Note: the PDK is modified. The flow below ran on ASAP7 with modified .lib files, in which the cells' delays, pin capacitances and power were randomly rescaled. The results are therefore not those of the original ASAP7. The other PDK files (.lef, .gds, wire RC) are unchanged.

<file path="src/rtl/ycbcr2rgb.sv">
// BT.601 limited-range YCbCr to RGB888 converter with a fixed 4-cycle pipeline.
// The hs/vs/de sideband signals travel through an equal-depth delay so they stay aligned with pixel data.
module ycbcr2rgb #(
    parameter int COEF_Y   = 298,
    parameter int COEF_RV  = 409,
    parameter int COEF_GU  = 100,
    parameter int COEF_GV  = 208,
    parameter int COEF_BU  = 516,
    parameter int Y_OFFSET = 16,
    parameter int C_OFFSET = 128
) (
    input  logic       clk,
    input  logic       rst,
    input  logic [7:0] ycbcr_y,
    input  logic [7:0] ycbcr_cb,
    input  logic [7:0] ycbcr_cr,
    input  logic       ycbcr_hs,
    input  logic       ycbcr_vs,
    input  logic       ycbcr_de,
    output logic [7:0] rgb_r,
    output logic [7:0] rgb_g,
    output logic [7:0] rgb_b,
    output logic       rgb_hs,
    output logic       rgb_vs,
    output logic       rgb_de
);

    localparam logic signed [18:0] K_Y   = 19'(COEF_Y);
    localparam logic signed [18:0] K_RV  = 19'(COEF_RV);
    localparam logic signed [18:0] K_GU  = 19'(COEF_GU);
    localparam logic signed [18:0] K_GV  = 19'(COEF_GV);
    localparam logic signed [18:0] K_BU  = 19'(COEF_BU);
    localparam logic signed [9:0]  Y_OFF = 10'(Y_OFFSET);
    localparam logic signed [9:0]  C_OFF = 10'(C_OFFSET);

    logic signed [9:0]  c_s1, d_s1, e_s1;
    logic signed [18:0] c_x, d_x, e_x;
    logic signed [18:0] yc_s2, re_s2, gd_s2, ge_s2, bd_s2;
    logic signed [19:0] sr_s3, sg_s3, sb_s3;
    logic [2:0]         hs_d, vs_d, de_d;

    // Floor-shift by 8 then saturate to 0..255.
    function automatic logic [7:0] clamp8(input logic signed [19:0] s);
        logic signed [11:0] q;
        q = 12'(s >>> 8);
        if (q[11])
            clamp8 = '0;
        else if (|q[10:8])
            clamp8 = '1;
        else
            clamp8 = q[7:0];
    endfunction

    always_comb begin
        c_x = 19'(c_s1);
        d_x = 19'(d_s1);
        e_x = 19'(e_s1);
    end

    always_ff @(posedge clk or posedge rst) begin
        if (rst) begin
            c_s1   <= '0;
            d_s1   <= '0;
            e_s1   <= '0;
            yc_s2  <= '0;
            re_s2  <= '0;
            gd_s2  <= '0;
            ge_s2  <= '0;
            bd_s2  <= '0;
            sr_s3  <= '0;
            sg_s3  <= '0;
            sb_s3  <= '0;
            rgb_r  <= '0;
            rgb_g  <= '0;
            rgb_b  <= '0;
            hs_d   <= '0;
            vs_d   <= '0;
            de_d   <= '0;
            rgb_hs <= 1'b0;
            rgb_vs <= 1'b0;
            rgb_de <= 1'b0;
        end else begin
            c_s1   <= $signed({2'b00, ycbcr_y})  - Y_OFF;
            d_s1   <= $signed({2'b00, ycbcr_cb}) - C_OFF;
            e_s1   <= $signed({2'b00, ycbcr_cr}) - C_OFF;

            yc_s2  <= c_x * K_Y;
            re_s2  <= e_x * K_RV;
            gd_s2  <= d_x * K_GU;
            ge_s2  <= e_x * K_GV;
            bd_s2  <= d_x * K_BU;

            sr_s3  <= 20'(yc_s2) + 20'(re_s2) + 20'sd128;
            sg_s3  <= 20'(yc_s2) - 20'(gd_s2) - 20'(ge_s2) + 20'sd128;
            sb_s3  <= 20'(yc_s2) + 20'(bd_s2) + 20'sd128;

            rgb_r  <= clamp8(sr_s3);
            rgb_g  <= clamp8(sg_s3);
            rgb_b  <= clamp8(sb_s3);

            hs_d   <= {hs_d[1:0], ycbcr_hs};
            vs_d   <= {vs_d[1:0], ycbcr_vs};
            de_d   <= {de_d[1:0], ycbcr_de};
            rgb_hs <= hs_d[2];
            rgb_vs <= vs_d[2];
            rgb_de <= de_d[2];
        end
    end

endmodule

</file>
<file path="config.mk">
export PLATFORM = asap7
export DESIGN_NAME = ycbcr2rgb
export DESIGN_NICKNAME = d
export VERILOG_FILES = /design/src/rtl/ycbcr2rgb.sv
export SDC_FILE = /design/constraint.sdc
export NUM_CORES = 1
export LEC_CHECK = 0
export BC_NLDM_LIB_FILES = /design/modified/asap7sc7p5t_AO_RVT_FF_nldm_211120.lib /design/modified/asap7sc7p5t_INVBUF_RVT_FF_nldm_220122.lib /design/modified/asap7sc7p5t_OA_RVT_FF_nldm_211120.lib /design/modified/asap7sc7p5t_SIMPLE_RVT_FF_nldm_211120.lib /design/modified/asap7sc7p5t_SEQ_RVT_FF_nldm_220123.lib
export BUFFER_PORTS_ARGS = -buffer_cell BUFx2_ASAP7_75t_R
export CORE_MARGIN = 0.75
export CORE_UTILIZATION = 65
export CORNER = BC
export CTS_BUF_LIST = BUFx4_ASAP7_75t_R BUFx8_ASAP7_75t_R BUFx16f_ASAP7_75t_R
export CTS_CLUSTER_DIAMETER = 8
export DETAILED_ROUTE_END_ITERATION = 10
export PLACE_DENSITY = 0.81
export SETUP_SLACK_MARGIN = 50.0
export SLEW_MARGIN = 30
export SYNTH_ARGS = -nofsm -noshare
export SYNTH_HDL_FRONTEND = slang
export SYNTH_SLANG_ARGS = --single-unit
</file>
<file path="constraint.sdc">
# times in ps, capacitances in fF
create_clock -name clk -period 820 [get_ports clk]
set_clock_uncertainty 15 [all_clocks]
set_input_delay 164 -clock clk [delete_from_list [all_inputs] [get_ports clk]]
set_output_delay 164 -clock clk [all_outputs]
set_load 1 [all_outputs]
</file>
<file path="asap7_excerpts/config.mk">
# Excerpt of asap7/config.mk
# The design's config.mk overrides what is set with ?=.
export DONT_USE_CELLS          = *x1p*_ASAP7* *xp*_ASAP7*
export DONT_USE_CELLS          += SDF* ICG*
export IO_PLACER_H             ?= M4
export IO_PLACER_V             ?= M5
export MIN_ROUTING_LAYER       ?= M2
export MIN_CLK_ROUTING_LAYER   ?= M4
export MAX_ROUTING_LAYER       ?= M7
</file>
<file path="asap7_excerpts/tech.lef">
# Excerpt of asap7/lef/asap7_tech_1x_201209.lef
LAYER M2
  TYPE ROUTING ;
  DIRECTION HORIZONTAL ;
  WIDTH 0.018 ;
  PITCH 0.045 0.036 ;
END M2
LAYER M3
  TYPE ROUTING ;
  DIRECTION VERTICAL ;
  PITCH 0.036 ;
  WIDTH 0.018 ;
END M3
LAYER M4
  TYPE ROUTING ;
  DIRECTION HORIZONTAL ;
  PITCH 0.048 ;
  WIDTH 0.024 ;
END M4
LAYER M5
  TYPE ROUTING ;
  DIRECTION VERTICAL ;
  PITCH 0.048 ;
  WIDTH 0.024 ;
END M5
LAYER M6
  TYPE ROUTING ;
  DIRECTION HORIZONTAL ;
  PITCH 0.064 ;
  WIDTH 0.032 ;
END M6
LAYER M7
  TYPE ROUTING ;
  DIRECTION VERTICAL ;
  PITCH 0.064 ;
  WIDTH 0.032 ;
  TYPE ROUTING ;
  DIRECTION VERTICAL ;
END M7
# Excerpt of asap7/lef/asap7sc7p5t_28_R_1x_220121a.lef
SITE asap7sc7p5t
  CLASS CORE ;
  SIZE 0.054 BY 0.270 ;
END asap7sc7p5t
</file>
<file path="asap7_excerpts/setRC.tcl">
# Excerpt of asap7/setRC.tcl
# Resistance in kohm and capacitance in fF, per um of wire. Final timing uses extracted values instead.
set_layer_rc -layer M2 -resistance 4.62311E-02 -capacitance 1.84542E-01
set_layer_rc -layer M3 -resistance 3.63251E-02 -capacitance 1.53955E-01
set_layer_rc -layer M4 -resistance 2.03083E-02 -capacitance 1.89434E-01
set_layer_rc -layer M5 -resistance 1.93005E-02 -capacitance 1.71593E-01
set_layer_rc -layer M6 -resistance 1.18619E-02 -capacitance 1.76146E-01
set_layer_rc -layer M7 -resistance 1.25311E-02 -capacitance 1.47030E-01
set_wire_rc -signal -resistance 3.23151E-02 -capacitance 1.73323E-01
set_wire_rc -clock -resistance 5.13971E-02 -capacitance 1.44549E-01
</file>
<file path="asap7_excerpts/modified/cells.lib">
/* modified .lib: these are not the original PDK's values */
/* An excerpt, not the whole library; the values are the modified ones that the flow read. It holds,
   for a selection of cell families, the type with the most instances after synthesis (run 1). Some
   cells of the worst setup path after synthesis (run 1) are included. Some of that path's arcs have
   their delay table, with only the index points near the path's slews and loads. Of an arc's
   conditions, only those that set its delay on the path are kept. Further tables are examples, with
   their first few index points only. All files have the units and conditions of the first. Other
   cells, attributes and tables are omitted. */
/* /design/modified/asap7sc7p5t_AO_RVT_FF_nldm_211120.lib (modified) */
library (asap7sc7p5t_AO_RVT_FF_nldm_211120) {
  delay_model : table_lookup;
  capacitive_load_unit (1,ff);
  leakage_power_unit : "1pW";
  time_unit : "1ps";
  voltage_unit : "1V";
  nom_voltage : 0.77;
  lu_table_template (delay_template_7x7_x1) {
    variable_1 : input_net_transition;
    variable_2 : total_output_net_capacitance;
  }
  cell (AO21x1_ASAP7_75t_R) {
    area : 0.08748;
    leakage_power () {
      value : 166.491;
    }
    pin (Y) {
      direction : output;
      function : "(A1 * A2) + (B)";
      max_capacitance : 46.08;
      timing () {
        related_pin : "B";
        timing_sense : positive_unate;
        timing_type : combinational;
        when : "(!A1 * A2)";
        cell_fall (delay_template_7x7_x1) {
          index_1 ("5, 10");
          index_2 ("0.72, 1.44");
          values ( \
            "9.89069, 11.3315", \
            "10.6265, 12.0684" \
          );
        }
      }
    }
    pin (A1) {
      direction : input;
      capacitance : 0.545607;
      rise_capacitance : 0.545607;
      fall_capacitance : 0.538205;
    }
    pin (A2) {
      direction : input;
      capacitance : 0.558072;
      rise_capacitance : 0.558072;
      fall_capacitance : 0.557921;
    }
    pin (B) {
      direction : input;
      capacitance : 0.558327;
      rise_capacitance : 0.5516;
      fall_capacitance : 0.558327;
    }
  }
}
/* /design/modified/asap7sc7p5t_INVBUF_RVT_FF_nldm_220122.lib (modified) */
library (asap7sc7p5t_INVBUF_RVT_FF_nldm_211120) {
  lu_table_template (delay_template_7x7_x1) {
    variable_1 : input_net_transition;
    variable_2 : total_output_net_capacitance;
  }
  power_lut_template (power_template_7x7_x1) {
    variable_1 : input_transition_time;
    variable_2 : total_output_net_capacitance;
  }
  cell (BUFx2_ASAP7_75t_R) {
    area : 0.0729;
    leakage_power () {
      value : 110.463;
    }
    pin (Y) {
      direction : output;
      function : "A";
      max_capacitance : 92.16;
      timing () {
        related_pin : "A";
        timing_sense : positive_unate;
        timing_type : combinational;
        cell_rise (delay_template_7x7_x1) {
          index_1 ("10, 20, 40");
          index_2 ("5.76, 11.52, 23.04");
          values ( \
            "14.7577, 20.2663, 31.0943", \
            "16.6803, 22.1881, 33.0238", \
            "19.3764, 24.9368, 35.7772" \
          );
        }
      }
    }
    pin (A) {
      direction : input;
      capacitance : 0.525108;
      rise_capacitance : 0.525108;
      fall_capacitance : 0.524802;
    }
  }
  cell (INVx1_ASAP7_75t_R) {
    area : 0.04374;
    leakage_power () {
      value : 45.3365;
    }
    pin (Y) {
      direction : output;
      function : "!A";
      max_capacitance : 46.08;
      timing () {
        related_pin : "A";
        timing_sense : negative_unate;
        timing_type : combinational;
        cell_rise (delay_template_7x7_x1) {
          index_1 ("10, 20");
          index_2 ("1.44, 2.88, 5.76, 11.52");
          values ( \
            "7.2811, 10.4482, 16.7559, 29.2737", \
            "9.59032, 13.3417, 19.6527, 32.1307" \
          );
        }
      }
      internal_power () {
        related_pin : "A";
        rise_power (power_template_7x7_x1) {
          index_1 ("5, 10, 20");
          index_2 ("0.72, 1.44");
          values ( \
            "0.118647, 0.122195", \
            "0.114236, 0.116372", \
            "0.115777, 0.116611" \
          );
        }
      }
    }
    pin (A) {
      direction : input;
      capacitance : 0.74525;
      rise_capacitance : 0.745209;
      fall_capacitance : 0.74525;
    }
  }
}
/* /design/modified/asap7sc7p5t_OA_RVT_FF_nldm_211120.lib (modified) */
library (asap7sc7p5t_OA_RVT_FF_nldm_211120) {
  lu_table_template (delay_template_7x7_x1) {
    variable_1 : input_net_transition;
    variable_2 : total_output_net_capacitance;
  }
  cell (OA21x2_ASAP7_75t_R) {
    area : 0.10206;
    leakage_power () {
      value : 203.636;
    }
    pin (Y) {
      direction : output;
      function : "(A1 * B) + (A2 * B)";
      max_capacitance : 92.16;
    }
    pin (A1) {
      direction : input;
      capacitance : 0.587439;
      rise_capacitance : 0.579614;
      fall_capacitance : 0.587439;
    }
    pin (A2) {
      direction : input;
      capacitance : 0.616065;
      rise_capacitance : 0.616065;
      fall_capacitance : 0.616;
    }
    pin (B) {
      direction : input;
      capacitance : 0.604505;
      rise_capacitance : 0.604505;
      fall_capacitance : 0.597789;
    }
  }
  cell (OAI22x1_ASAP7_75t_R) {
    area : 0.1458;
    pin (Y) {
      direction : output;
      function : "(!A1 * !A2) + (!B1 * !B2)";
      max_capacitance : 46.08;
      timing () {
        related_pin : "B1";
        timing_sense : negative_unate;
        timing_type : combinational;
        when : "(A1 * A2 * !B2)";
        cell_rise (delay_template_7x7_x1) {
          index_1 ("5, 10");
          index_2 ("0.72, 1.44, 2.88");
          values ( \
            "10.5319, 12.7, 17.0017", \
            "11.8946, 14.0745, 18.3983" \
          );
        }
      }
    }
    pin (A1) {
      direction : input;
      capacitance : 1.13776;
      rise_capacitance : 1.12223;
      fall_capacitance : 1.13776;
    }
    pin (A2) {
      direction : input;
      capacitance : 1.26843;
      rise_capacitance : 1.26843;
      fall_capacitance : 1.26752;
    }
    pin (B1) {
      direction : input;
      capacitance : 1.04917;
      rise_capacitance : 1.04786;
      fall_capacitance : 1.04917;
    }
    pin (B2) {
      direction : input;
      capacitance : 1.1868;
      rise_capacitance : 1.1868;
      fall_capacitance : 1.17117;
    }
  }
}
/* /design/modified/asap7sc7p5t_SIMPLE_RVT_FF_nldm_211120.lib (modified) */
library (asap7sc7p5t_SIMPLE_RVT_FF_nldm_250407) {
  lu_table_template (delay_template_7x7) {
    variable_1 : input_net_transition;
    variable_2 : total_output_net_capacitance;
  }
  power_lut_template (power_template_7x7) {
    variable_1 : input_transition_time;
    variable_2 : total_output_net_capacitance;
  }
  cell (AND2x2_ASAP7_75t_R) {
    area : 0.08748;
    cell_leakage_power : 106.926;
    leakage_power () {
      value : 106.926;
    }
    pin (Y) {
      direction : output;
      function : "(A * B)";
      max_capacitance : 92.16;
      timing () {
        related_pin : "A";
        timing_sense : positive_unate;
        timing_type : combinational;
        cell_rise (delay_template_7x7) {
          index_1 ("5, 10");
          index_2 ("1.44, 2.88");
          values ( \
            "17.7384, 20.7757", \
            "18.9223, 21.9568" \
          );
        }
      }
    }
    pin (A) {
      direction : input;
      capacitance : 0.452422;
      rise_capacitance : 0.452422;
      fall_capacitance : 0.443389;
    }
    pin (B) {
      direction : input;
      capacitance : 0.461609;
      rise_capacitance : 0.460911;
      fall_capacitance : 0.461609;
    }
  }
  cell (MAJx2_ASAP7_75t_R) {
    area : 0.13122;
    cell_leakage_power : 217.108;
    leakage_power () {
      value : 217.108;
    }
    pin (Y) {
      direction : output;
      function : "(A * B) + (A * C) + (B * C)";
      max_capacitance : 92.16;
      timing () {
        related_pin : "C";
        timing_sense : positive_unate;
        timing_type : combinational;
        when : "(!A * B)";
        cell_fall (delay_template_7x7) {
          index_1 ("5, 10, 20, 40");
          index_2 ("1.44, 2.88, 5.76");
          values ( \
            "13.2455, 14.9762, 17.8296", \
            "14.1662, 15.8953, 18.7526", \
            "15.8271, 17.5525, 20.4114", \
            "18.5063, 20.2777, 23.188" \
          );
        }
      }
    }
    pin (A) {
      direction : input;
      capacitance : 0.646887;
      rise_capacitance : 0.646887;
      fall_capacitance : 0.646587;
    }
    pin (B) {
      direction : input;
      capacitance : 1.22569;
      rise_capacitance : 1.21486;
      fall_capacitance : 1.22569;
    }
    pin (C) {
      direction : input;
      capacitance : 1.05552;
      rise_capacitance : 1.05302;
      fall_capacitance : 1.05552;
    }
  }
  cell (NAND2x1_ASAP7_75t_R) {
    area : 0.08748;
    cell_leakage_power : 87.6274;
    leakage_power () {
      value : 87.6274;
    }
    pin (Y) {
      direction : output;
      function : "(!A) + (!B)";
      max_capacitance : 46.08;
      timing () {
        related_pin : "A";
        timing_sense : negative_unate;
        timing_type : combinational;
        cell_rise (delay_template_7x7) {
          index_1 ("5, 10");
          index_2 ("0.72, 1.44");
          values ( \
            "5.9713, 7.51304", \
            "7.23336, 8.78431" \
          );
        }
      }
    }
    pin (A) {
      direction : input;
      capacitance : 0.992662;
      rise_capacitance : 0.992662;
      fall_capacitance : 0.961685;
    }
    pin (B) {
      direction : input;
      capacitance : 0.994106;
      rise_capacitance : 0.992625;
      fall_capacitance : 0.994106;
    }
  }
  cell (NOR2x1_ASAP7_75t_R) {
    area : 0.08748;
    cell_leakage_power : 100.462;
    leakage_power () {
      value : 100.462;
    }
    pin (Y) {
      direction : output;
      function : "(!A * !B)";
      max_capacitance : 46.08;
      timing () {
        related_pin : "A";
        timing_sense : negative_unate;
        timing_type : combinational;
        cell_fall (delay_template_7x7) {
          index_1 ("5, 10, 20, 40");
          index_2 ("0.72, 1.44, 2.88, 5.76");
          values ( \
            "7.80252, 9.80102, 13.6577, 21.2218", \
            "9.49154, 11.5098, 15.3895, 22.9853", \
            "12.0607, 14.6191, 18.91, 26.5524", \
            "15.525, 18.8918, 24.4682, 33.5636" \
          );
        }
      }
    }
    pin (A) {
      direction : input;
      capacitance : 1.27464;
      rise_capacitance : 1.23172;
      fall_capacitance : 1.27464;
    }
    pin (B) {
      direction : input;
      capacitance : 1.2919;
      rise_capacitance : 1.2919;
      fall_capacitance : 1.28961;
    }
  }
  cell (OR2x2_ASAP7_75t_R) {
    area : 0.08748;
    cell_leakage_power : 240.298;
    leakage_power () {
      value : 240.298;
    }
    pin (Y) {
      direction : output;
      function : "(A) + (B)";
      max_capacitance : 92.16;
      timing () {
        related_pin : "B";
        timing_sense : positive_unate;
        timing_type : combinational;
        cell_fall (delay_template_7x7) {
          index_1 ("20, 40, 80");
          index_2 ("1.44, 2.88");
          values ( \
            "17.8406, 19.9372", \
            "21.806, 23.979", \
            "27.2801, 29.5624" \
          );
        }
      }
    }
    pin (A) {
      direction : input;
      capacitance : 0.488001;
      rise_capacitance : 0.477284;
      fall_capacitance : 0.488001;
    }
    pin (B) {
      direction : input;
      capacitance : 0.486236;
      rise_capacitance : 0.486236;
      fall_capacitance : 0.48575;
    }
  }
  cell (TIEHIx1_ASAP7_75t_R) {
    area : 0.04374;
    cell_leakage_power : 1.60861;
    leakage_power () {
      value : 1.60861;
    }
    pin (H) {
      direction : output;
      function : "1";
    }
  }
  cell (XNOR2x2_ASAP7_75t_R) {
    area : 0.16038;
    cell_leakage_power : 160.54;
    leakage_power () {
      value : 160.54;
    }
    pin (Y) {
      direction : output;
      function : "(A * B) + (!A * !B)";
      max_capacitance : 92.16;
      timing () {
        related_pin : "A";
        timing_sense : non_unate;
        timing_type : combinational;
        cell_rise (delay_template_7x7) {
          index_1 ("5, 10, 20");
          index_2 ("1.44, 2.88");
          values ( \
            "14.1, 15.6418", \
            "14.8857, 16.4312", \
            "16.2608, 17.8043" \
          );
        }
      }
      internal_power () {
        related_pin : "B";
        rise_power (power_template_7x7) {
          index_1 ("5, 10, 20");
          index_2 ("1.44, 2.88, 5.76");
          values ( \
            "1.53751, 1.56178, 1.58237", \
            "1.52282, 1.54564, 1.56749", \
            "1.51392, 1.53719, 1.55924" \
          );
        }
      }
    }
    pin (A) {
      direction : input;
      capacitance : 0.887437;
      rise_capacitance : 0.882181;
      fall_capacitance : 0.887437;
    }
    pin (B) {
      direction : input;
      capacitance : 0.831759;
      rise_capacitance : 0.831759;
      fall_capacitance : 0.752938;
    }
  }
}
/* /design/modified/asap7sc7p5t_SEQ_RVT_FF_nldm_220123.lib (modified) */
library (asap7sc7p5t_SEQ_RVT_FF_nldm_220123) {
  lu_table_template (delay_template_7x7) {
    variable_1 : input_net_transition;
    variable_2 : total_output_net_capacitance;
  }
  power_lut_template (passive_power_template_7x1) {
    variable_1 : input_transition_time;
  }
  cell (DFFASRHQNx1_ASAP7_75t_R) {
    area : 0.37908;
    leakage_power () {
      value : 280.286;
    }
    pin (QN) {
      direction : output;
      function : "IQN";
      max_capacitance : 46.08;
      timing () {
        related_pin : "CLK";
        timing_sense : non_unate;
        timing_type : rising_edge;
        cell_rise (delay_template_7x7) {
          index_1 ("5, 10");
          index_2 ("0.72, 1.44, 2.88");
          values ( \
            "25.4913, 27.9283, 31.9507", \
            "26.5367, 28.9807, 33.005" \
          );
        }
      }
    }
    pin (CLK) {
      direction : input;
      capacitance : 0.508184;
      rise_capacitance : 0.508184;
      fall_capacitance : 0.507988;
      internal_power () {
        when : "(!D * !RESETN * !SETN * !QN)";
        rise_power (passive_power_template_7x1) {
          index_1 ("5, 10");
          values ( \
            "0.230805, 0.227465" \
          );
        }
      }
    }
    pin (D) {
      direction : input;
      capacitance : 0.629663;
      rise_capacitance : 0.629663;
      fall_capacitance : 0.626716;
    }
    pin (RESETN) {
      direction : input;
      capacitance : 0.810938;
      rise_capacitance : 0.810938;
      fall_capacitance : 0.808306;
    }
    pin (SETN) {
      direction : input;
      capacitance : 1.1761;
      rise_capacitance : 1.17373;
      fall_capacitance : 1.1761;
    }
    ff (IQN,IQNN) {
      clear : "!SETN";
      clocked_on : "CLK";
      next_state : "!D";
      preset : "!RESETN";
    }
  }
}
</file>
(results with the modified .lib)
# The excerpt's cells in the synthesized netlist (run 1)
# synth_cells_by_type
lib_cell	n	total_area_um2
DFFASRHQNx1	165	62.548
INVx1	163	7.130
XNOR2x2	128	20.529
OA21x2	69	7.042
AO21x1	56	4.899
MAJx2	54	7.086
AND2x2	46	4.024
NAND2x1	44	3.849
OR2x2	40	3.499
BUFx2	39	2.843
NOR2x1	37	3.237
OAI22x1	5	0.729
TIEHIx1	1	0.044
types not in the excerpt (31)	320	44.571
all cells	1167	172.029

# Cell delays on the worst setup path before layout (run 1)
# No wires, ideal clock.
# synth_path_start
path_kind	flip-flop to flip-flop
launch_clk_at_ps	0.0
# synth_arcs
lib_cell	pins	edge_in_out	in_slew_ps	fanout	load_fF	arc_delay_ps
DFFASRHQNx1	CLK->QN	rise->rise	0.0	2	1.36	26.6
BUFx2	A->Y	rise->rise	12.3	10	8.62	17.9
XNOR2x2	A->Y	rise->fall	20.2	3	1.90	19.8
OR3x1	C->Y	fall->fall	6.7	2	1.36	19.2
INVx1	A->Y	fall->rise	10.1	2	3.23	11.3
NOR2x1	A->Y	rise->fall	17.7	1	1.62	14.4
FAx1	CI->SN	fall->fall	16.3	1	0.75	20.3
INVx1	A->Y	fall->rise	14.5	1	1.62	8.7
FAx1	CI->SN	rise->fall	11.1	5	2.83	37.1
OR2x2	B->Y	fall->fall	31.2	2	1.12	19.6
AO21x1	B->Y	fall->fall	6.8	1	0.42	9.5
OA211x2	C->Y	fall->fall	3.8	2	1.94	32.3
MAJx2	C->Y	fall->fall	14.5	1	1.06	14.5
MAJx2	C->Y	fall->fall	5.8	4	3.11	15.4
OA21x2	A2->Y	fall->fall	9.0	1	0.62	19.3
OA21x2	A2->Y	fall->fall	7.6	1	1.05	19.7
OAI22x1	B1->Y	fall->rise	8.3	1	0.88	11.9
XNOR2x2	A->Y	rise->rise	18.2	1	0.63	15.2
# synth_path_end
arrival_time_ps	332.5
required_ps	795.0
path_slack_ps	462.5

(results with the modified .lib)
==> load_flow_metrics.sql, run 1 <==
INSERT INTO impl_metrics (metric_group, metric, value, unit) VALUES
('setup_path', 'crit_slowest_cell', 'DFFASRHQNx1', ''),
('cells_and_area', 'post_route_cells_drive_above_1_share', '0.3988', ''),
('clock_network', 'cts_sinks', '165', ''),
('yosys', 'asyncSetResetFlopFracSynth', '1.000', ''),
('place', 'dpl.hpwl', '2005', 'um'),
('yosys', 'synth_top_cells_by_area', 'DFFASRHQNx1, XNOR2x2, XOR2x2', ''),
('detailed_routing', 'drc_violation_count_after_routing', '0', ''),
('pwr', 'power.static_leakage', '0.1636', 'uW'),
('setup_path', 'crit_fanout', '22', ''),
('yosys', 'synth.distinct_cells', '44', ''),
('floorplan', 'die-height', '17.77', 'um'),
('clock_network', 'clock_path_buffers', '2', ''),
('floorplan', 'floorplan.die.width', '17.77', 'um'),
('cells_and_area', 'finish.net_count', '1438', ''),
('clock_network', 'cts_tree', 'done', ''),
('yosys', 'yosysSeqAreaShare', '0.3636', ''),
('sta', 'unrepaired_setup_endpoints_after_global_routing', 'no', ''),
('yosys', 'synth_register_bits', '165', ''),
('pwr', 'intPower', '1443', 'uW'),
('setup_path', 'list_of_cells_traversed_by_the_critical_path', 'INVx1 -> AND3x1 -> OA21x2 -> OR2x2 -> XNOR2x2 -> FAx1 -> OA211x2 -> OA211x2 -> OR4x1 -> AO21x1 -> AND3x1 -> XNOR2x2', ''),
('yosys', 'share_of_the_synthesized_area_in_the_top_cell_type', '0.3636', ''),
('setup_path', 'critical_path_class', 'flip-flop to flip-flop', ''),
('place', 'dpl-instance-area', '183.8', 'um^2'),
('setup_path', 'cp-startpoint', 'e_s1[3]$_DFF_PP0_', ''),
('clock_network', 'numCtsBuffers', '17', ''),
('sta', 'hold_violations', '0', ''),
('setup_path', 'rr_startpoint', 'e_s1[3]$_DFF_PP0_', ''),
('floorplan', 'ios', '56', ''),
('setup_path', 'r2r-end', 're_s2[14]$_DFF_PP0_', ''),
('sta', 'fin_ws', '397.1', 'ps'),
('clock_network', 'cts.hold.buffers_added', '0', ''),
('setup_path', 'worst_ep_arrival_time', '447', 'ps'),
('run_status', 'result_of_the_run', 'finished clean', ''),
('min_path', 'timing.hold.worst.class', 'flip-flop to flip-flop', ''),
('clock_network', 'master_cell_of_the_clock_root_buffer', 'BUFx4', ''),
('yosys', 'synth_top_cell_by_area', 'DFFASRHQNx1', ''),
('yosys', 'ys_dominant_reg_cell', 'DFFASRHQNx1', ''),
('yosys', 'postSynthCellCount', '1167', ''),
('yosys', 'yosysMostFrequentCell', 'DFFASRHQNx1', ''),
('grt', 'grt_start_max_net_pins', '65', ''),
('sta', 'final-setup-viol-count', '0', ''),
('grt', 'wire_length_of_the_first_global_routing_pass', '4399', 'um'),
('grt', 'grt_remaining_overflow', '0', ''),
('min_path', 'hp-start', 'hs_d[1]$_DFF_PP0_', ''),
('clock_network', 'cts.clk_slew.worst_paths', '12', 'ps'),
('setup_path', 'worst_r2r_path_depth', '12', ''),
('sta', 'slew_violations', '0', ''),
('clock_network', 'post-cts-setup-buffers', '0', ''),
('detailed_routing', 'antenna_left', '0', ''),
('detailed_routing', 'drt_first_pass_iters', '4', ''),
('place', 'gp_congestion', '0.5530', ''),
('place', 'detailedPlace.worstSlack', '401.8', 'ps'),
('setup_path', 'crit_required', '844', 'ps'),
('detailed_routing', 'viasPerCell', '6.833', ''),
('job', 'max-cap-violations', '0', ''),
('yosys', 'ys_top_cells_by_count', 'DFFASRHQNx1, INVx1, XNOR2x2, XOR2x2, OA21x2', ''),
('setup_path', 'path_buf_inv', '1', ''),
('clock_network', 'clock_latency', '56', 'ps'),
('floorplan', 'area_of_the_die', '315.7', 'um^2'),
('floorplan', 'floorplan.core_area', '263.3', 'um^2'),
('sta', 'worst_slew_margin_rel', '0.5547', ''),
('pwr', 'sequentialPowerShare', '0.177', ''),
('sta', 'timing.final.crit_period', '422.9', 'ps'),
('floorplan', 'initial_utilization', '0.6533', ''),
('setup_path', 'worst_path_largest_cell_delay', '63', 'ps'),
('detailed_routing', 'm2_length', '938', 'um'),
('detailed_routing', 'm3WireLength', '1424', 'um'),
('sta', 'fmaxAchievable', '2365', 'MHz'),
('cells_and_area', 'final_core_utilization', '0.7275', ''),
('sta', 'period_share', '0.5157', ''),
('detailed_routing', 'detailedRoute.firstIterationViolations', '345', '');
[cells by family (layout without fill, tap and decap cells)]
family          Yosys count  after routing  share of synthesized area
simple gates            260            260                     0.1375
compound gates          215            215                     0.1384
xor+xnor                213            213                     0.1987
buf+inv                 211            254                    0.06340
flops                   165            165                     0.3636
fa+ha+maj               102            102                    0.09814
other cells               1            165                  0.0002543
[area by class of cell]
type                       count  area (um^2)
sequential                   165        62.55
clock buffer                  18        5.555
timing repair buffer          58        4.739
multi-input combinational    790        98.53
tap                          120        3.499
clock inverter                14        2.245
fill                        1326        71.76
inverter                     164        7.217
tie                          165        7.217
[cells in the final DEF, fill, tap and decap left out, drive strengths merged, types with 23 or more instances in the layout]
master / Yosys / layout
AND2: 46 / 46
AND3: 23 / 23
AO21: 57 / 57
BUF: 47 / 76
DFFASRHQN: 165 / 165
FA: 48 / 48
INV: 164 / 175
MAJ: 54 / 54
NAND2: 44 / 44
NOR2: 37 / 37
OA21: 69 / 69
OR2: 41 / 41
OR3: 40 / 40
TIEHI: 1 / 165
XNOR2: 130 / 130
XOR2: 83 / 83
[sequential cells by signal, indices dropped and copies added (netlist names)]
register and cells:
rgb_r 8, hs_d 3, vs_d 3, yc_s2 17, rgb_vs 1, rgb_de 1, de_d 3, gd_s2 12
sb_s3 12, e_s1 8, c_s1 9, sg_s3 12, sr_s3 12, rgb_hs 1, ge_s2 10, re_s2 16
rgb_g 8, d_s1 8, bd_s2 13, rgb_b 8
[metal layers]
layer | global-route usage | vias to the layer above | part of all wire
M4 | 0.02091 | 42 | 0.074
M6 | 0 | 0 | 0
M1 | - | 3903 | -
M3 | 0.2282 | 476 | 0.55
M2 | 0.2361 | 5788 | 0.36
M5 | 0.01836 | 0 | 0.014
M7 | 0 | - | 0
[power groups by stage]
stage               clock network (uW)  logic (uW)  registers, uW
floorplan                            0        1340            353
global placement                     0        1380            391
detailed placement                   0        1400            392
CTS                                406        1400            389
global route                       416        1460            395
finish                             403        1400            388
[metrics by stage]
step	power (uW)	cells
after floorplan	1690	1331
after global placement	1776	1460
after detailed placement	1790	1462
after CTS	2199	1494
after global routing	2272	1494
final	2194	1494
[how the worst max path moves through the flow]
stage          slack, ps  depth (start not counted)             endpoint
2_1_floorplan        373                          1  bd_s2[10]$_DFF_PP0_
3_3_place_gp         409                         12  re_s2[14]$_DFF_PP0_
6_report             397                         12  re_s2[14]$_DFF_PP0_
3_5_place_dp         402                         12  re_s2[14]$_DFF_PP0_
5_1_grt              385                         12  re_s2[14]$_DFF_PP0_
4_1_cts              399                         12  re_s2[14]$_DFF_PP0_
Note: power is estimated with default switching activity, not from simulation.
==> inputs of run 2 (changes only) <==
--- a/config.mk
+++ b/config.mk
@@ -5,15 +5,16 @@
 export SDC_FILE = /design/constraint.sdc
 export NUM_CORES = 1
 export LEC_CHECK = 0
+export ABC_AREA = 1
 export BC_NLDM_LIB_FILES = /design/modified/asap7sc7p5t_AO_RVT_FF_nldm_211120.lib /design/modified/asap7sc7p5t_INVBUF_RVT_FF_nldm_220122.lib /design/modified/asap7sc7p5t_OA_RVT_FF_nldm_211120.lib /design/modified/asap7sc7p5t_SIMPLE_RVT_FF_nldm_211120.lib /design/modified/asap7sc7p5t_SEQ_RVT_FF_nldm_220123.lib
 export BUFFER_PORTS_ARGS = -buffer_cell BUFx2_ASAP7_75t_R
 export CORE_MARGIN = 0.75
-export CORE_UTILIZATION = 65
+export CORE_UTILIZATION = 63
 export CORNER = BC
 export CTS_BUF_LIST = BUFx4_ASAP7_75t_R BUFx8_ASAP7_75t_R BUFx16f_ASAP7_75t_R
 export CTS_CLUSTER_DIAMETER = 8
 export DETAILED_ROUTE_END_ITERATION = 10
-export PLACE_DENSITY = 0.81
+export PLACE_DENSITY = 0.79
 export SETUP_SLACK_MARGIN = 50.0
 export SLEW_MARGIN = 30
 export SYNTH_ARGS = -nofsm -noshare
==> constraint.sdc (replaced) <==
# times in ps, capacitances in fF
create_clock -name clk -period 403 [get_ports clk]
set_clock_uncertainty 15 [all_clocks]
set_input_delay 80.6 -clock clk [delete_from_list [all_inputs] [get_ports clk]]
set_output_delay 80.6 -clock clk [all_outputs]
set_load 1 [all_outputs]
(results with the modified .lib)
==> load_flow_metrics.sql, run 2 <==
INSERT INTO impl_metrics (metric_group, metric, value, unit) VALUES
('run_status', 'result_of_the_run', 'finished clean', ''),
('clock_network', 'clock_latency', '53', 'ps'),
('yosys', 'ys_top_cells_by_count', 'INVx1, DFFASRHQNx1, XOR2x2, NAND2x1, NOR2x1', ''),
('cells_and_area', 'largest_register_ff_count', '17', ''),
('cells_and_area', 'layout.cells.most_common_list', 'INVx1, DFFASRHQNx1, TIEHIx1', ''),
('cells_and_area', 'post-route-cell-area', '203.6', 'um^2'),
('setup_path', 'timing.critical_path.to_type', 'flip-flop', ''),
('sta', 'fmaxAchievable', '3110', 'MHz'),
('setup_path', 'worst-r2r-setup-slack', '81', 'ps'),
('grt', 'grt_remaining_overflow', '0', ''),
('place', 'detailedPlace.worstSlack', '83.47', 'ps'),
('detailed_routing', 'detailedRoute.firstIterationViolations', '248', ''),
('setup_path', 'rr_startpoint', 'e_s1[4]$_DFF_PP0_', ''),
('setup_path', 'crit_slowest_cell', 'FAx1', ''),
('clock_network', 'clock_path_buffers', '2', ''),
('cells_and_area', 'post_layout_nonfiller_instances', '1673', ''),
('sta', 'post_route_setup_tns', '0', 'ps'),
('pwr', 'vdd.ir_drop.worst', '9068', 'uV'),
('cells_and_area', 'post_route_cells_drive_above_1_share', '0.2699', ''),
('detailed_routing', 'route.final.wire_length', '2630', 'um'),
('pwr', 'power.static_leakage', '0.1616', 'uW'),
('clock_network', 'cts.hold.buffers_added', '0', ''),
('yosys', 'yosysMostFrequentCell', 'INVx1', ''),
('detailed_routing', 'viasPerCell', '6.101', ''),
('yosys', 'ys_warns', '1', ''),
('sta', 'period_share', '0.7979', ''),
('clock_network', 'cts_tree', 'done', ''),
('grt', 'globalRouteTotalUtil', '0.09877', ''),
('yosys', 'yosysSeqAreaShare', '0.3424', ''),
('cells_and_area', 'antenna_cells_inserted', '0', ''),
('setup_path', 'worst_ep_arrival_time', '347', 'ps'),
('setup_path', 'worst_r2r_path_depth', '12', ''),
('place', 'port_buffers', '55', ''),
('floorplan', 'area_of_the_die', '343.3', 'um^2'),
('setup_path', 'critPathLaunchType', 'flip-flop', ''),
('cells_and_area', 'registers.top_by_ff_count', 'yc_s2', ''),
('min_path', 'timing.hold.worst_path_depth', '1', ''),
('setup_path', 'list_of_cells_traversed_by_the_critical_path', 'XOR2x1 -> XOR2x2 -> FAx1 -> INVx1 -> XOR2x2 -> FAx1 -> XOR2x2 -> NOR2x1 -> INVx1 -> NAND2x2 -> AOI21x1 -> XNOR2x1', ''),
('clock_network', 'cts.clk_slew.worst_paths', '12', 'ps'),
('job', 'max-cap-violations', '0', ''),
('setup_path', 'crit_required', '428', 'ps'),
('setup_path', 'worst_path_largest_cell_delay', '72', 'ps'),
('detailed_routing', 'dr_wl_m4', '173', 'um'),
('yosys', 'ys_dominant_reg_cell', 'DFFASRHQNx1', ''),
('place', 'dp_cells', '1641', ''),
('clock_network', 'cts_sinks', '165', ''),
('pwr', 'intPower', '2982', 'uW'),
('yosys', 'mappedNetlistArea', '182.7', 'um^2'),
('cells_and_area', 'layout_commonest_cell', 'INVx1', ''),
('grt', 'wire_length_of_the_first_global_routing_pass', '4452', 'um'),
('sta', 'unrepaired_setup_endpoints_after_global_routing', 'no', ''),
('cells_and_area', 'biggestRegsByFlops', 'yc_s2 x17, re_s2 x16, bd_s2 x13', ''),
('sta', 'hold_violations', '0', ''),
('yosys', 'asyncSetResetFlopFracSynth', '1.000', ''),
('min_path', 'hp-start', 'vs_d[1]$_DFF_PP0_', ''),
('detailed_routing', 'antenna_left', '0', ''),
('pwr', 'netSwitchingPower', '2112', 'uW'),
('clock_network', 'post-cts-setup-buffers', '0', ''),
('detailed_routing', 'm2_length', '1024', 'um'),
('pwr', 'power_per_cell_area', '25020', 'mW/mm^2'),
('grt', 'vias_in_the_first_global_route', '9652', ''),
('yosys', 'synth_register_bits', '165', ''),
('yosys', 'postSynthCellCount', '1323', ''),
('place', 'dpl.hpwl', '2226', 'um'),
('min_path', 'timing.hold.worst.class', 'flip-flop to flip-flop', ''),
('sta', 'final-setup-viol-count', '0', ''),
('cells_and_area', 'flow.area_growth_from_synthesis', '11.45', '%'),
('setup_path', 'critical_path_class', 'flip-flop to flip-flop', ''),
('yosys', 'synth_top_cell_by_area', 'DFFASRHQNx1', ''),
('pwr', 'sequentialPowerShare', '0.151', ''),
('cells_and_area', 'nFillCells', '1425', ''),
('pwr', 'clkPwrFrac', '0.173', ''),
('pwr', 'switching_share', '0.4146', ''),
('yosys', 'synth.distinct_cells', '47', ''),
('grt', 'grt_start_max_net_pins', '66', ''),
('floorplan', 'floorplan.core_area', '284.7', 'um^2'),
('detailed_routing', 'drt_first_pass_iters', '4', ''),
('place', 'dpl-instance-area', '195.1', 'um^2'),
('detailed_routing', 'dr_total_vias', '10210', ''),
('floorplan', 'floorplan.die.width', '18.53', 'um'),
('setup_path', 'r2r-end', 're_s2[12]$_DFF_PP0_', ''),
('sta', 'timing.final.crit_period', '321.6', 'ps'),
('clock_network', 'numCtsBuffers', '17', ''),
('clock_network', 'master_cell_of_the_clock_root_buffer', 'BUFx4', ''),
('clock_network', 'htreeDepth', '4', ''),
('yosys', 'share_of_the_synthesized_area_in_the_top_cell_type', '0.3424', ''),
('floorplan', 'initial_utilization', '0.6416', ''),
('setup_path', 'cpMostUsedCell', 'XOR2x2', ''),
('floorplan', 'die-height', '18.53', 'um'),
('min_path', 'hold-path-endpoint', 'vs_d[2]$_DFF_PP0_', ''),
('floorplan', 'ios', '56', ''),
('floorplan', 'std_cell_rows', '62', ''),
('sta', 'fin_ws', '81.45', 'ps'),
('detailed_routing', 'm3WireLength', '1404', 'um'),
('sta', 'worst_slew_pin_slew', '190.2', 'ps'),
('setup_path', 'crit_fanout', '9', ''),
('yosys', 'synth_top_cells_by_area', 'DFFASRHQNx1, XOR2x2, INVx1', ''),
('pwr', 'combinationalPowerShare', '0.676', ''),
('sta', 'slew_violations', '0', ''),
('sta', 'worst_slew_margin_rel', '0.4056', ''),
('detailed_routing', 'drc_violation_count_after_routing', '0', ''),
('place', 'gp_congestion', '0.5694', ''),
('detailed_routing', 'wl_per_cell', '1.572', 'um'),
('cells_and_area', 'final_core_utilization', '0.7151', ''),
('cells_and_area', 'finish.net_count', '1613', ''),
('yosys', 'syn-mean-instance-area', '0.1381', 'um^2'),
('clock_network', 'cts_repair_resize_count', '0', '');
-- run 2: changes by cell type after synthesis, sizes merged, moves of 27 or more --
cell	delta
NAND2	+107
XOR2	+94
OA21	-30
MAJ	-44
AND2	-27
INV	+140
AOI21	+73
XNOR2	-85
OR3	-39
NOR2	+58
-- run 2: worst max path at each step --
stage                           start                   to  cells after the start
finish              e_s1[4]$_DFF_PP0_  re_s2[12]$_DFF_PP0_                     12
global route        e_s1[4]$_DFF_PP0_  re_s2[11]$_DFF_PP0_                     12
CTS                 e_s1[4]$_DFF_PP0_  re_s2[12]$_DFF_PP0_                     11
detailed placement  e_s1[4]$_DFF_PP0_  re_s2[12]$_DFF_PP0_                     11
global placement    e_s1[4]$_DFF_PP0_  re_s2[12]$_DFF_PP0_                     12
floorplan           e_s1[3]$_DFF_PP0_  re_s2[12]$_DFF_PP0_                     12
-- run 2: area by class of cell --
type,count,area (um^2),area share
tie cells,165,7.217,0.03544
repair buffers,58,4.389,0.02155
flip-flops and latches,165,62.55,0.3072
multi-input cells,825,103.6,0.5088
inverters,304,13.69,0.06723
clock inverters,11,2.041,0.01002
clock buffers,21,6.517,0.03201
well taps,124,3.616,0.01776
-- run 2: kinds of logic (layout without fill, tap and decap cells) --
logic type / count (synthesis) / in the layout / share of synthesized area
and+or+nand+nor: 323 / 323 / 0.1698
DFF: 165 / 165 / 0.3424
buffers and inverters: 332 / 394 / 0.09034
xor gates and xnor gates: 222 / 222 / 0.1965
AOI/OAI and AO/OA: 222 / 222 / 0.1400
adders and majority gates: 58 / 58 / 0.06081
other: 1 / 165 / 0.0002394
-- run 2: power groups by stage --
stage	Combinational, uW	Sequential, uW	Clock, uW
after global routing	3600	782	906
after global placement	3410	777	0
after floorplan	3210	728	0
after CTS	3450	774	887
final	3440	770	881
after detailed placement	3440	781	0
-- run 2: metal layers --
metal / track usage / share of wire / vias to the layer above
M7: 0 / 0 / -
M3: 0.2147 / 0.53 / 366
M6: 0 / 0 / 0
M1: - / - / 4100
M2: 0.2353 / 0.39 / 5709
M5: 0.01531 / 0.011 / 0
M4: 0.01568 / 0.066 / 32
-- run 2: critical path: cells and delay by family, from the launching register on --
kind            cells  cell delay, ps
xor+xnor            5             103
flops               1              55
fa+ha+maj           2              89
buf+inv             2              22
compound gates      1               7
simple gates        2              14
-- run 2: per-stage QoR --
| stage | power, uW | hold WS, ps |
|---|---|---|
| 6_report | 5095 | 3.211 |
| 5_1_grt | 5289 | 3.939 |
| 4_1_cts | 5113 | 3.720 |
| 3_5_place_dp | 4223 | 6.894 |
| 3_3_place_gp | 4186 | 6.680 |
| 2_1_floorplan | 3943 | 6.603 |
==> inputs of run 3 (changes only) <==
--- a/config.mk
+++ b/config.mk
@@ -9,12 +9,12 @@
 export BC_NLDM_LIB_FILES = /design/modified/asap7sc7p5t_AO_RVT_FF_nldm_211120.lib /design/modified/asap7sc7p5t_INVBUF_RVT_FF_nldm_220122.lib /design/modified/asap7sc7p5t_OA_RVT_FF_nldm_211120.lib /design/modified/asap7sc7p5t_SIMPLE_RVT_FF_nldm_211120.lib /design/modified/asap7sc7p5t_SEQ_RVT_FF_nldm_220123.lib
 export BUFFER_PORTS_ARGS = -buffer_cell BUFx2_ASAP7_75t_R
 export CORE_MARGIN = 0.75
-export CORE_UTILIZATION = 63
+export CORE_UTILIZATION = 57
 export CORNER = BC
 export CTS_BUF_LIST = BUFx4_ASAP7_75t_R BUFx8_ASAP7_75t_R BUFx16f_ASAP7_75t_R
 export CTS_CLUSTER_DIAMETER = 8
 export DETAILED_ROUTE_END_ITERATION = 10
-export PLACE_DENSITY = 0.79
+export PLACE_DENSITY = 0.76
 export SETUP_SLACK_MARGIN = 50.0
 export SLEW_MARGIN = 30
 export SYNTH_ARGS = -nofsm -noshare
==> constraint.sdc (replaced) <==
# times in ps, capacitances in fF
create_clock -name clk -period 270 [get_ports clk]
set_clock_uncertainty 15 [all_clocks]
set_input_delay 54 -clock clk [delete_from_list [all_inputs] [get_ports clk]]
set_output_delay 54 -clock clk [all_outputs]
set_load 1 [all_outputs]
(results with the modified .lib)
==> load_flow_metrics.sql, run 3 (synthesized netlist as in run 2, its figures left out) <==
INSERT INTO impl_metrics (metric_group, metric, value, unit) VALUES
('sta', 'slew_violations', '0', ''),
('clock_network', 'cts_sinks', '165', ''),
('cells_and_area', 'nFillCells', '1503', ''),
('pwr', 'power.static_leakage', '0.1832', 'uW'),
('sta', 'final-setup-viol-count', '0', ''),
('setup_path', 'worst-r2r-setup-slack', '13', 'ps'),
('run_status', 'result_of_the_run', 'finished clean', ''),
('setup_path', 'worst_ep_arrival_time', '283', 'ps'),
('floorplan', 'initial_utilization', '0.5736', ''),
('detailed_routing', 'drt_first_pass_iters', '3', ''),
('clock_network', 'clock_path_buffers', '2', ''),
('grt', 'globalRouteTotalUtil', '0.09780', ''),
('setup_path', 'rr_startpoint', 'c_s1[8]$_DFF_PP0_', ''),
('cells_and_area', 'final_core_utilization', '0.7040', ''),
('sta', 'period_share', '0.9521', ''),
('setup_path', 'timing.critical_path.to_type', 'flip-flop', ''),
('sta', 'hold_violations', '0', ''),
('clock_network', 'cts_tree', 'done', ''),
('sta', 'worst_slew_margin_rel', '0.5851', ''),
('setup_path', 'list_of_cells_traversed_by_the_critical_path', 'XNOR2x2 -> XOR2x2 -> FAx1 -> FAx1 -> NOR2x2 -> INVx2 -> AND2x4 -> INVx2 -> NOR2x1 -> AND3x1 -> AOI21x1 -> FAx1 -> AO221x1', ''),
('setup_path', 'cpLargestDelayFamily', 'adder cells', ''),
('cells_and_area', 'post-route-cell-area', '224.2', 'um^2'),
('cells_and_area', 'largest_register_ff_count', '17', ''),
('setup_path', 'r2r-end', 'yc_s2[16]$_DFF_PP0_', ''),
('grt', 'vias_in_the_first_global_route', '10820', ''),
('floorplan', 'std_cell_rows', '66', ''),
('detailed_routing', 'dr_total_vias', '11180', ''),
('min_path', 'timing.hold.worst.class', 'primary input to asynchronous set/reset pin', ''),
('cells_and_area', 'layout_commonest_cell', 'INVx1', ''),
('clock_network', 'htreeDepth', '4', ''),
('detailed_routing', 'wl_per_cell', '1.532', 'um'),
('sta', 'fmaxAchievable', '3890', 'MHz'),
('floorplan', 'floorplan.core_area', '318.5', 'um^2'),
('cells_and_area', 'antenna_cells_inserted', '0', ''),
('clock_network', 'master_cell_of_the_clock_root_buffer', 'BUFx4', ''),
('place', 'gp_congestion', '0.5744', ''),
('floorplan', 'ios', '56', ''),
('cells_and_area', 'multi_input_area', '105.1', 'um^2'),
('cells_and_area', 'registers.top_by_ff_count', 'yc_s2', ''),
('sta', 'unrepaired_setup_endpoints_after_global_routing', 'yes', ''),
('setup_path', 'critPathCapture', 'yc_s2[16]$_DFF_PP0_', ''),
('floorplan', 'die-height', '19.40', 'um'),
('pwr', 'power_per_cell_area', '36730', 'mW/mm^2'),
('detailed_routing', 'route.final.wire_length', '2920', 'um'),
('setup_path', 'worst_path_largest_cell_delay', '34', 'ps'),
('setup_path', 'critPathLaunchType', 'flip-flop', ''),
('cells_and_area', 'post_route_cells_drive_above_1_share', '0.3833', ''),
('cells_and_area', 'finish.net_count', '1841', ''),
('setup_path', 'timing.critical_path.depth', '13', ''),
('sta', 'timing.final.crit_period', '257.1', 'ps'),
('detailed_routing', 'viasPerCell', '5.867', ''),
('setup_path', 'crit_slowest_cell', 'DFFASRHQNx1', ''),
('detailed_routing', 'drc_violation_count_after_routing', '0', ''),
('floorplan', 'floorplan.die.width', '19.40', 'um'),
('place', 'port_buffers', '55', ''),
('job', 'max-cap-violations', '0', ''),
('floorplan', 'area_of_the_die', '376.5', 'um^2'),
('place', 'dpl-instance-area', '199.5', 'um^2'),
('cells_and_area', 'flow.area_growth_from_synthesis', '22.74', '%'),
('detailed_routing', 'antenna_left', '0', ''),
('setup_path', 'cpMostUsedCell', 'FAx1', ''),
('cells_and_area', 'seq_area', '62.55', 'um^2'),
('setup_path', 'crit_required', '296', 'ps'),
('clock_network', 'clock_latency', '55', 'ps'),
('setup_path', 'path_buf_inv', '2', ''),
('grt', 'grt_remaining_overflow', '0', ''),
('detailed_routing', 'detailedRoute.firstIterationViolations', '139', ''),
('grt', 'wire_length_of_the_first_global_routing_pass', '4863', 'um'),
('cells_and_area', 'layout.cells.most_common_list', 'INVx1, DFFASRHQNx1, TIEHIx1', ''),
('clock_network', 'cts.clk_slew.worst_paths', '9', 'ps'),
('setup_path', 'critical_path_class', 'flip-flop to flip-flop', ''),
('sta', 'worst_slew_pin_slew', '132.8', 'ps'),
('pwr', 'vdd.ir_drop.worst', '15220', 'uV'),
('cells_and_area', 'biggestRegsByFlops', 'yc_s2 x17, re_s2 x16, bd_s2 x13', ''),
('grt', 'grt_start_max_net_pins', '55', ''),
('setup_path', 'crit_fanout', '4', ''),
('setup_path', 'worst_r2r_path_depth', '13', ''),
('place', 'dpl.hpwl', '2316', 'um'),
('clock_network', 'numCtsBuffers', '17', ''),
('setup_path', 'cp-startpoint', 'c_s1[8]$_DFF_PP0_', '');
run 3: cell types whose count changed in the layout (fill, tap and decap cells not counted), moves of 9 or more:
| cell | delta |
|---|---|
| BUFx2 | +73 |
| BUFx3 | +140 |
| BUFx6f | +15 |
| INVx1 | -18 |
| INVx2 | +16 |
| NAND2x1 | -9 |
| NAND2x2 | +9 |
run 3: worst min-delay path by stage:
| stage | cells past startpoint | slack (ps) | end |
|---|---|---|---|
| after floorplan | 1 | 7 | de_d[1]$_DFF_PP0_ |
| after global placement | 1 | 7 | rgb_hs$_DFF_PP0_ |
| after detailed placement | 1 | 7 | de_d[2]$_DFF_PP0_ |
| after CTS | 3 | 0.07 | e_s1[5]$_DFF_PP0_ |
| after global routing | 3 | 0.2 | e_s1[3]$_DFF_PP0_ |
| final | 2 | 2 | rgb_hs$_DFF_PP0_ |
run 3: per-layer routing:
metal	track usage	vias to the layer above	wire, um
M1	-	4556	-
M7	0	-	0
M3	0.2198	352	1633
M2	0.2165	6245	1079
M5	0.01753	0	34
M4	0.01885	30	171
M6	0	0	0
run 3: area by class of cell:
class,count,area share
clock buffers,25,0.03153
clock inverters,4,0.001300
well taps,132,0.01717
multi-input cells,825,0.4686
repair buffers,286,0.1077
flip-flops and latches,165,0.2789
tie cells,165,0.03218
inverters,304,0.06261
run 3: per-stage QoR:
step | cells | hold slack [ps] | setup slack, ps | total power (uW) | setup TNS (ps)
2_1_floorplan | 1487 | 6.603 | -15.93 | 5920 | -75.37
3_3_place_gp | 1690 | 6.648 | 2.007 | 6354 | 0
6_report | 1906 | 1.541 | 12.94 | 8237 | 0
3_5_place_dp | 1690 | 6.768 | -0.4613 | 6403 | -0.8606
5_1_grt | 1906 | 0.1857 | 2.899 | 8551 | 0
4_1_cts | 1866 | 0.07064 | 13.72 | 7993 | 0
run 3: power breakdown:
part           total, uW  internal, uW  switching (uW)
clock               1270           898             374
sequential          1090           922             172
combinational       5870          3180            2690
run 3: repair_timing:
action / CTS / global route
setup buffers: 78 / 36
endpoints found under the hold margin: 28 / 4
hold buffers: 69 / 4
resized for setup: 18 / 23
setup endpoints to repair: 30 / 27
pin swaps: 50 / 59
